**src/rtl/traffic_sensor_conditioner.sv**
```systemverilog
// traffic_sensor_conditioner
//   Conditions a raw inductive-loop detector into a clean presence level,
//   a latched side-street service request and a saturating arrival count.
//
// Parameters
//   DEBOUNCE_CYCLES  synchronized samples needed to flip vehicle_present (2..255)
//   MIN_PRESENCE     debounced-present cycles needed to raise a request (2..65535)
//   COUNT_WIDTH      width of vehicle_count
//
// Ports
//   clk              single clock, rising edge
//   reset            synchronous, active-high reset
//   loop_raw         asynchronous, bouncy loop-detector input (1 = metal)
//   sensor_ack       controller pulse accepting the pending request
//   count_clear      synchronous clear of vehicle_count
//   traffic_sensor   latched service request (registered)
//   vehicle_present  debounced presence level
//   vehicle_count    saturating count of 0->1 presence transitions
module traffic_sensor_conditioner #(
  parameter int unsigned DEBOUNCE_CYCLES = 16,
  parameter int unsigned MIN_PRESENCE    = 64,
  parameter int unsigned COUNT_WIDTH     = 8
) (
  input  logic                   clk,
  input  logic                   reset,
  input  logic                   loop_raw,
  input  logic                   sensor_ack,
  input  logic                   count_clear,
  output logic                   traffic_sensor,
  output logic                   vehicle_present,
  output logic [COUNT_WIDTH-1:0] vehicle_count
);

  // Elaboration-time parameter range checks.
  if (DEBOUNCE_CYCLES < 2 || DEBOUNCE_CYCLES > 255) begin : g_bad_debounce
    $error("DEBOUNCE_CYCLES out of range 2..255");
  end
  if (MIN_PRESENCE < 2 || MIN_PRESENCE > 65535) begin : g_bad_presence
    $error("MIN_PRESENCE out of range 2..65535");
  end
  if (COUNT_WIDTH < 1) begin : g_bad_width
    $error("COUNT_WIDTH must be at least 1");
  end

  localparam logic [7:0]  DB_LIMIT   = 8'(DEBOUNCE_CYCLES);
  localparam logic [15:0] PRES_LIMIT = 16'(MIN_PRESENCE);

  typedef enum logic [1:0] {
    S_IDLE,
    S_QUALIFY,
    S_REQUEST,
    S_WAIT_CLEAR
  } state_t;

  // ---------------------------------------------------------------------
  // Two-flop synchronizer: the only consumer of loop_raw.
  // ---------------------------------------------------------------------
  logic sync1_q;
  logic sync2_q;

  always_ff @(posedge clk) begin
    if (reset) begin
      sync1_q <= 1'b0;
      sync2_q <= 1'b0;
    end else begin
      sync1_q <= loop_raw;
      sync2_q <= sync1_q;
    end
  end

  // ---------------------------------------------------------------------
  // Debouncer
  // ---------------------------------------------------------------------
  logic [7:0] db_cnt_q;
  logic [7:0] db_cnt_d;
  logic       present_q;
  logic       present_d;
  logic       present_rise;

  // The counter climbs while the synchronized sample disagrees with the
  // debounced level and is cleared on any agreeing sample. The level flips
  // on the edge after the counter holds DEBOUNCE_CYCLES, which together with
  // the two synchronizer stages places the change DEBOUNCE_CYCLES+2 edges
  // after loop_raw is first sampled.
  always_comb begin
    present_d = present_q;
    db_cnt_d  = '0;
    if (sync2_q != present_q) begin
      if (db_cnt_q == DB_LIMIT) begin
        present_d = ~present_q;
        db_cnt_d  = '0;
      end else begin
        db_cnt_d = db_cnt_q + 8'd1;
      end
    end
  end

  assign present_rise = ~present_q & present_d;

  always_ff @(posedge clk) begin
    if (reset) begin
      db_cnt_q  <= '0;
      present_q <= 1'b0;
    end else begin
      db_cnt_q  <= db_cnt_d;
      present_q <= present_d;
    end
  end

  // ---------------------------------------------------------------------
  // Request FSM with saturating presence counter
  // ---------------------------------------------------------------------
  state_t      state_q;
  state_t      state_d;
  logic [15:0] pres_q;
  logic [15:0] pres_d;
  logic [15:0] pres_inc;
  logic        sensor_q;

  assign pres_inc = (pres_q == '1) ? pres_q : pres_q + 16'd1;

  always_comb begin
    state_d = state_q;
    pres_d  = pres_q;
    unique case (state_q)
      S_IDLE: begin
        if (present_q) begin
          state_d = S_QUALIFY;
          pres_d  = 16'd1;
        end
      end
      S_QUALIFY: begin
        if (!present_q) begin
          state_d = S_IDLE;
          pres_d  = '0;
        end else begin
          pres_d = pres_inc;
          // Promote on the edge the count reaches the threshold.
          if (pres_inc == PRES_LIMIT) begin
            state_d = S_REQUEST;
          end
        end
      end
      S_REQUEST: begin
        // Request stays latched regardless of presence until acknowledged.
        if (sensor_ack) begin
          state_d = S_WAIT_CLEAR;
        end
      end
      S_WAIT_CLEAR: begin
        // No re-request until the loop has emptied.
        if (!present_q) begin
          state_d = S_IDLE;
          pres_d  = '0;
        end
      end
      default: begin
        state_d = S_IDLE;
        pres_d  = '0;
      end
    endcase
  end

  // traffic_sensor is registered from the next state so it is high exactly
  // while state_q is S_REQUEST, with no combinational path from inputs.
  always_ff @(posedge clk) begin
    if (reset) begin
      state_q  <= S_IDLE;
      pres_q   <= '0;
      sensor_q <= 1'b0;
    end else begin
      state_q  <= state_d;
      pres_q   <= pres_d;
      sensor_q <= (state_d == S_REQUEST);
    end
  end

  // ---------------------------------------------------------------------
  // Arrival counter: clear wins over a coincident increment.
  // ---------------------------------------------------------------------
  logic [COUNT_WIDTH-1:0] vcount_q;
  logic [COUNT_WIDTH-1:0] vcount_d;

  always_comb begin
    vcount_d = vcount_q;
    if (count_clear) begin
      vcount_d = '0;
    end else if (present_rise && (vcount_q != '1)) begin
      vcount_d = vcount_q + COUNT_WIDTH'(1);
    end
  end

  always_ff @(posedge clk) begin
    if (reset) begin
      vcount_q <= '0;
    end else begin
      vcount_q <= vcount_d;
    end
  end

  assign traffic_sensor  = sensor_q;
  assign vehicle_present = present_q;
  assign vehicle_count   = vcount_q;

endmodule
```
**config.mk**
```make
export PLATFORM = asap7
export DESIGN_NAME = traffic_sensor_conditioner
export DESIGN_NICKNAME = d
export VERILOG_FILES = /design/src/rtl/traffic_sensor_conditioner.sv
export SDC_FILE = /design/constraint.sdc
export NUM_CORES = 1
export LEC_CHECK = 0
export BUFFER_PORTS_ARGS = -buffer_cell BUFx2_ASAP7_75t_R
export CAP_MARGIN = 0
export CORE_ASPECT_RATIO = 0.6
export CORE_UTILIZATION = 41
export CORNER = WC
export CTS_CLUSTER_DIAMETER = 30
export CTS_CLUSTER_SIZE = 12
export DETAILED_ROUTE_END_ITERATION = 10
export PLACE_DENSITY_LB_ADDON = 0.25
export SYNTH_ARGS = -nofsm -noshare
export SYNTH_HDL_FRONTEND = slang
export SYNTH_SLANG_ARGS = --single-unit
```
**constraint.sdc**
```tcl
# times in ps, capacitances in fF
create_clock -name clk -period 999 [get_ports clk]
set_input_delay 0 -clock clk [delete_from_list [all_inputs] [get_ports clk]]
set_output_delay 0 -clock clk [all_outputs]
set_load 2 [all_outputs]
```
# After elaboration in Yosys (flattened, before gate mapping)
# Cells that the tools add are included.
word_totals:
  ff_bits: 38
  inputBits: 5
  wordCells: 44
classes:
  add_sub_neg: 3
  n_eq_ne: 11
  n_mux: 13
  bitwise: 3
  reduce_logical: 6
op_table:
  columns: ["cell", "n"]
  rows:
  - ["16-bit two-way mux", 4]
  - ["16-bit one-hot mux with 3 select lines", 1]
  - ["16-bit by 1-bit adder with 16-bit output, second input constant", 1]
  - ["8-bit by 1-bit adder with 8-bit output, second input constant", 2]
  - ["16-bit == test, second input constant", 1]
  - ["16-bit by 7-bit == test with 1-bit output, second input constant", 1]
  - ["2-bit two-way mux", 5]
  - ["8-bit by 5-bit == test with 1-bit output, second input constant", 1]
  - ["8-bit != test, second input constant", 1]
  - ["2-bit one-hot mux with 4 select lines", 1]
  - ["2-bit == test, second input constant", 3]
  - ["2-bit != test, second input constant", 2]
  - ["3-bit AND reduction", 1]
  - ["3-bit nonzero test", 1]
  - ["3-bit OR reduction", 1]
  - ["2-bit by 1-bit == test with 1-bit output, second input constant", 1]
  - ["2-bit logical NOT", 1]
  - ["1-bit two-way mux", 2]
  - ["1-bit inverter", 2]
  - ["2-bit OR reduction", 1]
  - ["1-bit AND", 1]
  - ["1-bit logical AND", 1]
  - ["1-bit != test", 1]

# Depth between registers and ports, before layout
# Gate-level depths: netlist (run 1).
depth:
  ltp_word: 7
  depth_mapped: 8

# Worst setup path after synthesis (run 1)
# Ideal clock, no wire load.
synth_path:
  kind: "register to register"
  startpoint: "register pres_q[9]"
  endpoint: "register sensor_q, in the netlist traffic_sensor"
  arrival_time_ps: 444.8
  t_required_ps: 969.2
  path_slack_ps: 524.4
  path_stages_with_launch: 7
  n_path_buf: 0
  period_less_slack_ps: 474.6
  cell_sequence: "DFFHQNx1 OR5x1 NOR3x1 XNOR2x2 OR5x1 OR4x1 OAI22x1"
synth_between:
  elab_chain_len: 7
  elab_cells_between_ends: 8
synth_rtl:
  columns: ["item", "line", "text"]
  rows:
  - ["from (decl)", "115", "logic [15:0] pres_q;"]
  - ["from (signal assigned)", "173", "pres_q <= pres_d;"]
  - ["16-bit by 1-bit adder with 16-bit output / 16-bit == test (equally long branches)", "120", "assign pres_inc = (pres_q == '1) ? pres_q : pres_q + 16'd1;"]
  - ["16-bit two-way mux (*)", "120", null]
  - ["16-bit by 7-bit == test with 1-bit output (*)", "139", "if (pres_inc == PRES_LIMIT) begin"]
  - ["2-bit two-way mux (*)", "139", null]
  - ["2-bit two-way mux (*)", "133", "if (!present_q) begin"]
  - ["2-bit one-hot mux with 4 select lines (*)", "125", "unique case (state_q)"]
  - ["2-bit == test (*)", "174", "sensor_q <= (state_d == S_REQUEST);"]
  - ["to (signal assigned)", "174", null]
  - ["to (decl)", "118", "logic sensor_q;"]
# Every way passes the cells marked *; elsewhere a longest branch is shown, timed or not.
# A chain may end at the register's enable or synchronous reset.

# Worst setup path in the final report (run 1)
layout_path:
  startpoint: "register pres_q[2]"
  endpoint: "register state_q[0]"
layout_between:
  elab_chain_len: 6
  elab_cells_between_ends: 7
layout_rtl:
  columns: ["item", "line", "text"]
  rows:
  - ["16-bit by 1-bit adder with 16-bit output / 16-bit == test (equally long branches)", "120", null]
  - ["16-bit two-way mux (*)", "120", null]
  - ["16-bit by 7-bit == test with 1-bit output (*)", "139", null]
  - ["2-bit two-way mux (*)", "139", null]
  - ["2-bit two-way mux (*)", "133", null]
  - ["2-bit one-hot mux with 4 select lines (*)", "125", null]
  - ["to (signal assigned)", "172", "state_q <= state_d;"]
  - ["to (decl)", "113", "state_t state_q;"]
# Marked as above.

==> results.json, run 1 <==
{
  "initial_utilization_pct": 42.5,
  "powerDensity_nw_per_um2": 1750,
  "nFillCells": 384,
  "synth.distinct_cells": 29,
  "wl_m4_um": 42,
  "hold_depth": 4,
  "grt_max_degree": 23,
  "dp_hpwl_um": 359,
  "power_leakage_uw": 0.459,
  "outcome": "finished clean",
  "worst_hold_slack_ps": 0.939,
  "drc_errors": 0,
  "finalSetupViolations": 0,
  "first_iter_violations": 14,
  "clock_path_buffers": 2,
  "crit_slowest_cell": "OR4x2",
  "final_cell_mix": "DFFHQNx1, BUFx2, INVx1",
  "grt_pass1_wl_um": 849,
  "reg2reg_from": "pres_q[2]",
  "m2_usage_pct": 15.8,
  "busiest_layer": "M2",
  "cts_setup_buffers": 0,
  "syn-cell-area_um2": 30.6,
  "yosysWarnings": 1,
  "slew_viol_final": 0,
  "cp-end-kind": "flip-flop",
  "fp.dieH_um": 8.70,
  "r2r_slack_ps": 465,
  "reg2reg_depth": 6,
  "p_comb_share_pct": 3.8,
  "r2r-end": "state_q[0]",
  "intPower_uw": 44.4,
  "routed_wl_um": 507,
  "seq_area_um2": 11.1,
  "num_antenna_cells": 0,
  "gr-usage-all-layers_pct": 5.76,
  "via_count": 2074,
  "drt-m2-wl_um": 261,
  "wl_per_cell_um": 1.62,
  "layout_worst_path_cycle_share_pct": 53.4,
  "slowest_delay_ps": 110,
  "finalSetupTns_ps": 0,
  "io_buffers": 14,
  "synth_cells": 242,
  "tightest_slew_ps": 247,
  "numCtsBuffers": 5,
  "hold_viol": 0,
  "pwr-share-seq_pct": 60.2,
  "fp.dieW_um": 13.2,
  "multi_input_area_um2": 17.5,
  "rsz0062_at_grt": "false",
  "grt-ovfl-total": 0,
  "cts_resized": 0,
  "fmax_mhz": 1870,
  "cp_max_fo": 15,
  "drive_gt1_share_pct": 37.7,
  "clockRootBuffer": "BUFx4",
  "critPathLaunchType": "flip-flop",
  "grt_pass1_vias": 1815,
  "crit_chain": "OR4x2 > OR3x1 > OR4x2 > NAND2x1 > OR4x1 > OA21x2",
  "routed-wl-m3_um": 192,
  "skew_ps": 5.22,
  "ant_nets": 0,
  "synth_fp_nets": 247,
  "p_sw_uw": 14.2,
  "slew_headroom_pct": 23.0,
  "io_pins": 15,
  "ir_drop_mv": 0.813,
  "rows": 24,
  "area_delta_synth_final_pct": 9.99,
  "worstHoldPathType": "in2reg",
  "power_uw": 59.0,
  "worstPathRequired_ps": 1062,
  "worst_slack_ps": 465,
  "core_um2": 72.1,
  "pre_cts_ws_ps": 472,
  "htree_levels": 2,
  "arrival_ps": 597,
  "fin_crit_ps": 534,
  "synth.avg_cell_area_um2": 0.127,
  "clock_latency_ps": 82,
  "synth-seq-cells": 38,
  "ys_seq_area_share_pct": 36.2,
  "path_class": "reg2reg",
  "hold_start": "reset",
  "clkPwrFrac_pct": 36.0,
  "nets": 269,
  "clk_pin_slew_ps": 38,
  "grt_util_m3_pct": 8.69,
  "drv_cap": 0,
  "grt_use_m4_pct": 2.36,
  "gp_congestion": 0.506,
  "drtPass1Iterations": 3,
  "min_to": "pres_q[9]",
  "cts_tree": "built",
  "final_common_cell": "DFFHQNx1",
  "viasPerCell": 6.63,
  "die_area_um2": 114,
  "swShare_pct": 24.0,
  "clock_sinks": 38,
  "cpMostUsedCell": "OR4x2"
}
worst max-delay path: cells and delay by family (launching register included):
family             cells  cell delay, ps
and+or+nand+nor        5             366
DFF                    1             104
AOI/OAI and AO/OA      1              41
what timing repair did:
item	4_1_cts	5_1_grt
hold buffers	11	0
endpoints found under the hold margin	12	0
endpoints found under the setup margin	0	0
layer usage:
layer | vias to the layer above | part of all wire, %
M7 | - | 0
M6 | 0 | 0
M5 | 0 | 2.2
M4 | 19 | 8.3
M3 | 86 | 38
M2 | 1111 | 51
M1 | 858 | -
Yosys cell counts:
cell       n  area share (%)
AND2x2    11             3.1
XNOR2x2    9             4.7
OR5x1      5             1.9
AOI21x1    3             1.1
BUFx6f     2            0.95
OA211x2    3             1.1
INVx1     25             3.6
OR4x1      3             1.0
OA22x2     1            0.48
AND3x1    14             4.0
OAI22x1    4             1.9
XOR2x2     1            0.52
NOR2x2     6             2.9
NAND2x1   19             5.4
OA33x2     1            0.48
OA21x2    22             7.3
OR3x1     19             5.4
OR4x2      2            0.76
NOR2x1    12             3.4
XNOR2x1    1            0.57
OR2x2      9             2.6
OR3x4      1            0.43
NOR3x1     3             1.6
BUFx2      6             1.4
OAI21x1    6             2.3
AO21x1    12             3.4
DFFHQNx1  38              36
BUFx3      3            0.86
AOI211x1   1            0.57
stage by stage:
stage	utilization [%]	area [µm²]	std cells
2_1_floorplan	-	30.6	242
3_3_place_gp	44.6	32.1	294
3_5_place_dp	44.6	32.1	294
4_1_cts	46.8	33.7	313
5_1_grt	46.8	33.7	313
6_report	46.8	33.7	313
power groups by stage:
stage               Clock, µW  Sequential (µW)  Combinational, µW
floorplan                   0             37.0               1.36
global placement            0             37.0               1.79
detailed placement          0             37.0               1.79
CTS                      21.7             35.5               2.25
global route             22.8             35.5               2.35
finish                   21.2             35.5               2.23
worst max path at each step:
stage / start / depth (start not counted) / endpoint
3_5_place_dp: pres_q[2] / 6 / state_q[0]
5_1_grt: pres_q[2] / 6 / state_q[0]
2_1_floorplan: pres_q[9] / 6 / traffic_sensor
4_1_cts: pres_q[2] / 6 / state_q[0]
6_report: pres_q[2] / 6 / state_q[0]
3_3_place_gp: pres_q[2] / 6 / state_q[0]
flip-flops by register name, summed over array words and instances, names as in the netlist:
register	count
vehicle_present	1
db_cnt_q	8
traffic_sensor	1
sync1_q	1
sync2_q	1
pres_q	16
state_q	2
vehicle_count	8
final cells by class:
type,instances,share of cell area [%]
Sequential cell,38,32.9
Clock inverter,3,0.735
Timing Repair Buffer,26,5.62
Tap cell,48,4.15
Inverter,25,3.24
Multi-Input combinational cell,168,51.9
Clock buffer,5,1.51
cell families after synthesis:
| family | synth area share, % |
|---|---|
| buffers and inverters | 6.80 |
| AND/OR/NAND/NOR | 32.5 |
| XOR/XNOR | 5.80 |
| AO/OA/AOI/OAI | 18.7 |
| flip-flops | 36.2 |
Power figures use the tool's default switching activity.
==> run 2: changes to the inputs <==
ABC_AREA = 1   (was unset)
clock period = 450 ps   (was 999 ps; I/O delays follow)
==> run 2 against run 1 <==
Net effect: sequential share of layout area shrank 6.0 points; total power grew 120%; sequential cell count is the same; the run now ends with negative setup slack unresolved; clock-buffer cell count grew 1; highest routed layer unchanged; wire length grew 22%; clock power grew 130%; core utilization grew 2.7 points; die area grew 12%; cell count grew 33%; synthesized area grew 14%; first-iteration DRC count grew to 3.0 times the previous value.
==> results.json, run 2 <==
{
  "rsz0062_at_grt": "true",
  "cp_max_fo": 7,
  "reg2reg_from": "pres_q[4]",
  "p_comb_share_pct": 3.3,
  "clk_pin_slew_ps": 38,
  "yosysWarnings": 1,
  "synth_adder_area_share_pct": 0,
  "regMostFlops": "pres_q",
  "skew_ps": 5.15,
  "grt_max_degree": 13,
  "initial_utilization_pct": 42.0,
  "ys.flop_type": "DFFHQNx1",
  "ir_drop_mv": 1.13,
  "synth_cells": 302,
  "drtPass1Iterations": 2,
  "path_class": "reg2reg",
  "synth_area_leaders": "DFFHQNx1, NOR2x1, NAND2x1",
  "numCtsBuffers": 5,
  "violations": "negative setup slack",
  "worstPathRequired_ps": 511,
  "synth_compound_area_share_pct": 19.9,
  "nets": 367,
  "fmax_mhz": 2200,
  "gr-usage-all-layers_pct": 6.24,
  "synth_xor_area_share_pct": 3.20,
  "cp-end-kind": "flip-flop",
  "nFillCells": 470,
  "area_delta_synth_final_pct": 17.5,
  "worstHoldPathType": "in2reg",
  "pwr-share-seq_pct": 59.5,
  "yosysMostFrequentCell": "INVx1",
  "hold_depth": 4,
  "clock_sinks": 38,
  "viasPerCell": 6.09,
  "num_antenna_cells": 0,
  "finalSetupViolations": 2,
  "drv_cap": 0,
  "synth.avg_cell_area_um2": 0.116,
  "swShare_pct": 23.6,
  "final_util_pct": 49.4,
  "syn-cell-area_um2": 35.1,
  "power_uw": 132,
  "arrival_ps": 515,
  "synth-seq-cells": 38,
  "hold_viol": 0,
  "drc_errors": 0,
  "multi_input_area_um2": 20.9,
  "fp.dieH_um": 9.16,
  "min_to": "pres_q[15]",
  "reg2reg_depth": 10,
  "clock_path_buffers": 2,
  "io_pins": 15,
  "largest_reg_flops": 16,
  "synth_comb_area_leader": "simple AND/OR/NAND/NOR gates",
  "worst_hold_slack_ps": 5.04,
  "core_um2": 83.4,
  "synth_top_area_share_pct": 31.6,
  "synth_top_cell_by_area": "DFFHQNx1",
  "cts_tree": "built",
  "via_count": 2529,
  "clkPwrFrac_pct": 37.2,
  "outcome": "finished with violations",
  "powerDensity_nw_per_um2": 3210,
  "routed_wl_um": 620,
  "synth_common_cells": "INVx1, NOR2x1, DFFHQNx1",
  "first_iter_violations": 42,
  "intPower_uw": 100,
  "grt_pass1_vias": 2177,
  "wl_per_cell_um": 1.49,
  "fp.dieW_um": 13.9,
  "critPathLaunchType": "flip-flop",
  "finalSetupTns_ps": -6.72,
  "ant_nets": 0,
  "slew_headroom_pct": 53.0,
  "r2r_slack_ps": -4,
  "power_leakage_uw": 0.578,
  "die_area_um2": 128,
  "synthSimpleGateAreaFrac_pct": 36.6,
  "gp_congestion": 0.523,
  "clock_latency_ps": 83,
  "layout_worst_path_cycle_share_pct": 101,
  "async_flop_share_pct": 0,
  "synth.distinct_cells": 29,
  "final_common_cell": "BUFx2",
  "rows": 26,
  "slew_viol_final": 0,
  "grt_pass1_wl_um": 1020,
  "dp_hpwl_um": 484,
  "final_cell_mix": "BUFx2, INVx1, NOR2x1",
  "seq_area_um2": 11.1,
  "r2r-end": "traffic_sensor",
  "tightest_slew_ps": 150,
  "clockRootBuffer": "BUFx4",
  "grt-ovfl-total": 0,
  "fin_crit_ps": 454,
  "synth_fp_nets": 307,
  "drive_gt1_share_pct": 34.2,
  "hold_start": "reset",
  "io_buffers": 14,
  "htree_levels": 2,
  "p_sw_uw": 31.2,
  "worst_slack_ps": -4.23,
  "ys_seq_area_share_pct": 31.6
}
## run 2: changes by cell type after synthesis, moves of 5 or more
cell     change
NAND2x1      +8
XNOR2x2      -8
AOI21x1     +13
OA21x2      -12
AO21x1       +5
INVx1       +26
AND2x2      +13
OR3x1       -15
XOR2x2       +5
NOR2x1      +30
OR2x2        -7
OAI21x1      +8
## run 2: cell type report
class                           count  share of cell area, %
Clock buffer                        6                   1.52
Clock inverter                      2                  0.354
Inverter                           55                   6.15
Multi-Input combinational cell    204                   50.8
Sequential cell                    38                   26.9
Tap cell                           52                   3.68
Timing Repair Buffer               58                   10.6
## run 2: worst max-delay path by stage
| stage | startpoint | end | slack, ps | cells past startpoint |
|---|---|---|---|---|
| 2_1_floorplan | pres_q[0] | state_q[0] | -12 | 11 |
| 3_3_place_gp | pres_q[4] | traffic_sensor | -10 | 10 |
| 3_5_place_dp | pres_q[4] | traffic_sensor | -7 | 10 |
| 4_1_cts | pres_q[1] | traffic_sensor | -5 | 10 |
| 5_1_grt | pres_q[4] | traffic_sensor | -22 | 10 |
| 6_report | pres_q[4] | traffic_sensor | -4 | 10 |
## run 2: timing repair
item / 4_1_cts / 5_1_grt
pin swaps: 6 / 6
hold buffers: 6 / 0
resized for setup: 0 / 1
endpoints found under the setup margin: 3 / 5
hold endpoints to repair: 16 / 0
setup buffers: 3 / 2
## run 2: per-stage QoR
step           instances  worst slack [ps]  instance area (µm²)
6_report             415             -4.23                 41.2
3_5_place_dp         396             -6.97                 39.6
3_3_place_gp         396             -10.3                 39.6
5_1_grt              415             -22.1                 41.2
4_1_cts              413             -5.37                 41.1
2_1_floorplan        302             -11.6                 35.1
## run 2: worst max-delay path, cell delays in order, from the launching register on
cell	delay [ps]
DFFHQNx1	108
NOR2x1	41
NAND2x2	29
NOR2x2	29
NAND2x2	52
OAI21x1	37
NOR2x1	30
NAND3x1	27
NOR3x1	29
OAI21x1	25
AOI21x1	22
## run 2: per-layer routing
layer  GRT usage, %  wire [µm]  vias up
M6                0          0        0
M1                -          -     1074
M2             18.1        332     1344
M3             9.04        225       97
M5             1.80         12        0
M4             1.84         49       14
M7                0          0        -
## run 2: cell families (layout without fill, tap and decap cells)
kind of cell | Yosys count | count (layout)
buffers and inverters | 60 | 121
AOI/OAI and AO/OA | 64 | 64
xor gates and xnor gates | 7 | 7
DFF | 38 | 38
and+or+nand+nor | 133 | 133
## run 2: power by group through the flow
stage               Clock, µW  Sequential (µW)  Combinational (µW)
detailed placement          0             82.0                3.68
CTS                      49.9             78.7                4.42
global route             52.1             78.6                4.63
global placement            0             82.0                3.68
finish                   49.2             78.7                4.34
floorplan                   0             82.0                2.79
==> run 3: changes to the inputs <==
CELL_PAD_IN_SITES_DETAIL_PLACEMENT = 0   (was unset)
CELL_PAD_IN_SITES_GLOBAL_PLACEMENT = 1   (was unset)
==> run 3 against run 2 <==
Net effect: the run still ends with negative setup slack unresolved; register-to-register slack is essentially flat; clock-buffer cell count unchanged; worst setup slack improved by 1.2 ps; critical endpoint unchanged; largest power group unchanged.
==> results.json, run 3 (synthesis gave the netlist of run 2 again) <==
{
  "area_delta_synth_final_pct": 18.8,
  "io_buffers": 14,
  "skew_ps": 4.49,
  "ant_nets": 0,
  "hold_viol": 0,
  "finalSetupViolations": 1,
  "arrival_ps": 513,
  "clock_sinks": 38,
  "regMostFlops": "pres_q",
  "path_class": "reg2reg",
  "htree_levels": 2,
  "worst_slack_ps": -3.01,
  "slew_headroom_pct": 52.1,
  "io_pins": 15,
  "rsz0062_at_grt": "true",
  "clock_latency_ps": 81,
  "slew_viol_final": 0,
  "final_cell_mix": "BUFx2, INVx1, NOR2x1",
  "drv_cap": 0,
  "drtPass1Iterations": 3,
  "nets": 372,
  "grt-ovfl-total": 0,
  "first_iter_violations": 16,
  "power_uw": 131,
  "final_common_cell": "BUFx2",
  "clk_pin_slew_ps": 37,
  "p_sw_uw": 30.2,
  "wl_per_cell_um": 1.48,
  "cp_max_fo": 7,
  "die_area_um2": 128,
  "fin_crit_ps": 453,
  "pwr-share-seq_pct": 60.0,
  "seq_area_um2": 11.1,
  "fp.dieH_um": 9.16,
  "largest_reg_flops": 16,
  "grt_pass1_vias": 2260,
  "drive_gt1_share_pct": 35.6,
  "violations": "negative setup slack",
  "ir_drop_mv": 1.21,
  "cts_tree": "built",
  "gr-usage-all-layers_pct": 6.30,
  "clock_path_buffers": 2,
  "viasPerCell": 5.96,
  "swShare_pct": 23.0,
  "final_cells": 420,
  "intPower_uw": 100,
  "p_comb_share_pct": 3.3,
  "clockRootBuffer": "BUFx4",
  "core_um2": 83.4,
  "worstHoldPathType": "in2reg",
  "num_antenna_cells": 0,
  "multi_input_area_um2": 21.0,
  "gp_congestion": 0.516,
  "dp_hpwl_um": 485,
  "fp.dieW_um": 13.9,
  "routed_wl_um": 622,
  "powerDensity_nw_per_um2": 3150,
  "cp-end-kind": "flip-flop",
  "nFillCells": 463,
  "numCtsBuffers": 5,
  "grt_pass1_wl_um": 1040,
  "tightest_slew_ps": 153,
  "outcome": "finished with violations",
  "power_leakage_uw": 0.586,
  "initial_utilization_pct": 42.0,
  "rows": 26,
  "clkPwrFrac_pct": 36.7,
  "worstPathRequired_ps": 510,
  "place_inst": 397,
  "drc_errors": 0,
  "grt_max_degree": 13,
  "via_count": 2504,
  "layout_worst_path_cycle_share_pct": 101,
  "critPathLaunchType": "flip-flop",
  "fmax_mhz": 2210
}
## run 3: cell count changes in the layout (fill, tap and decap cells not counted), sizes merged
cell,change
BUF,+5
## run 3: power by group through the flow
stage | clock network [µW] | logic, µW | registers [µW]
after floorplan | 0 | 2.79 | 82.0
after global placement | 0 | 3.70 | 82.0
after detailed placement | 0 | 3.69 | 82.0
after CTS | 49.1 | 4.43 | 78.7
after global routing | 51.5 | 4.65 | 78.6
final | 48.1 | 4.34 | 78.8
## run 3: worst paths after layout
path | start | end | slack [ps] | depth (start not counted)
setup / recovery | pres_q[0] | traffic_sensor | -3 | 10
hold / removal | reset | pres_q[15] | 4 | 4
setup reg to reg | pres_q[0] | traffic_sensor | -3 | 10
hold reg to reg | sync1_q | sync2_q | 75 | 1
## run 3: timing repair
action,4_1_cts,5_1_grt
hold buffers,6,0
pin swaps,4,7
resized for setup,1,5
endpoints found under the hold margin,16,0
setup buffers,7,2
setup endpoints to repair,5,5
gates cloned,0,0
## run 3: cell type report
type                       instances  area share (%)
clock inverter                     2           0.350
sequential                        38            26.6
inverter                          55            6.09
timing repair buffer              63            11.3
multi-input combinational        204            50.5
tap                               52            3.64
clock buffer                       6            1.50
## run 3: metrics by stage
step | area, µm² | utilization (%) | hold WS (ps) | setup slack [ps] | setup TNS [ps]
finish | 41.7 | 50.0 | 4.08 | -3.01 | -3.01
global route | 41.7 | 50.0 | 11.3 | -23.5 | -57.2
CTS | 41.4 | 49.6 | 7.07 | -3.06 | -3.06
detailed placement | 39.6 | 47.5 | 37.7 | -29.7 | -74.6
global placement | 39.6 | 47.5 | 37.5 | -32.1 | -78.4
floorplan | 35.1 | - | 11.0 | -11.6 | -26.7
## run 3: layer usage
metal  share of wire [%]  wire length [µm]  up-vias  track usage [%]
M1                     -                 -     1084                -
M2                    54               334     1316             18.0
M3                    37               233       89             9.62
M4                   7.2                45       15             2.15
M5                   1.3                 8        0             1.18
M6                     0                 0        0                0
M7                     0                 0        -                0
## run 3: worst max-delay path: stages (launching register included)
cell and delay (ps):
DFFHQNx1 106, NOR2x2 38, NAND2x2 28, NOR2x2 27, NAND2x2 49, OAI21x1 39, NOR2x1 30, NAND3x1 28
NOR3x1 32, OAI21x1 25, AOI21x1 25
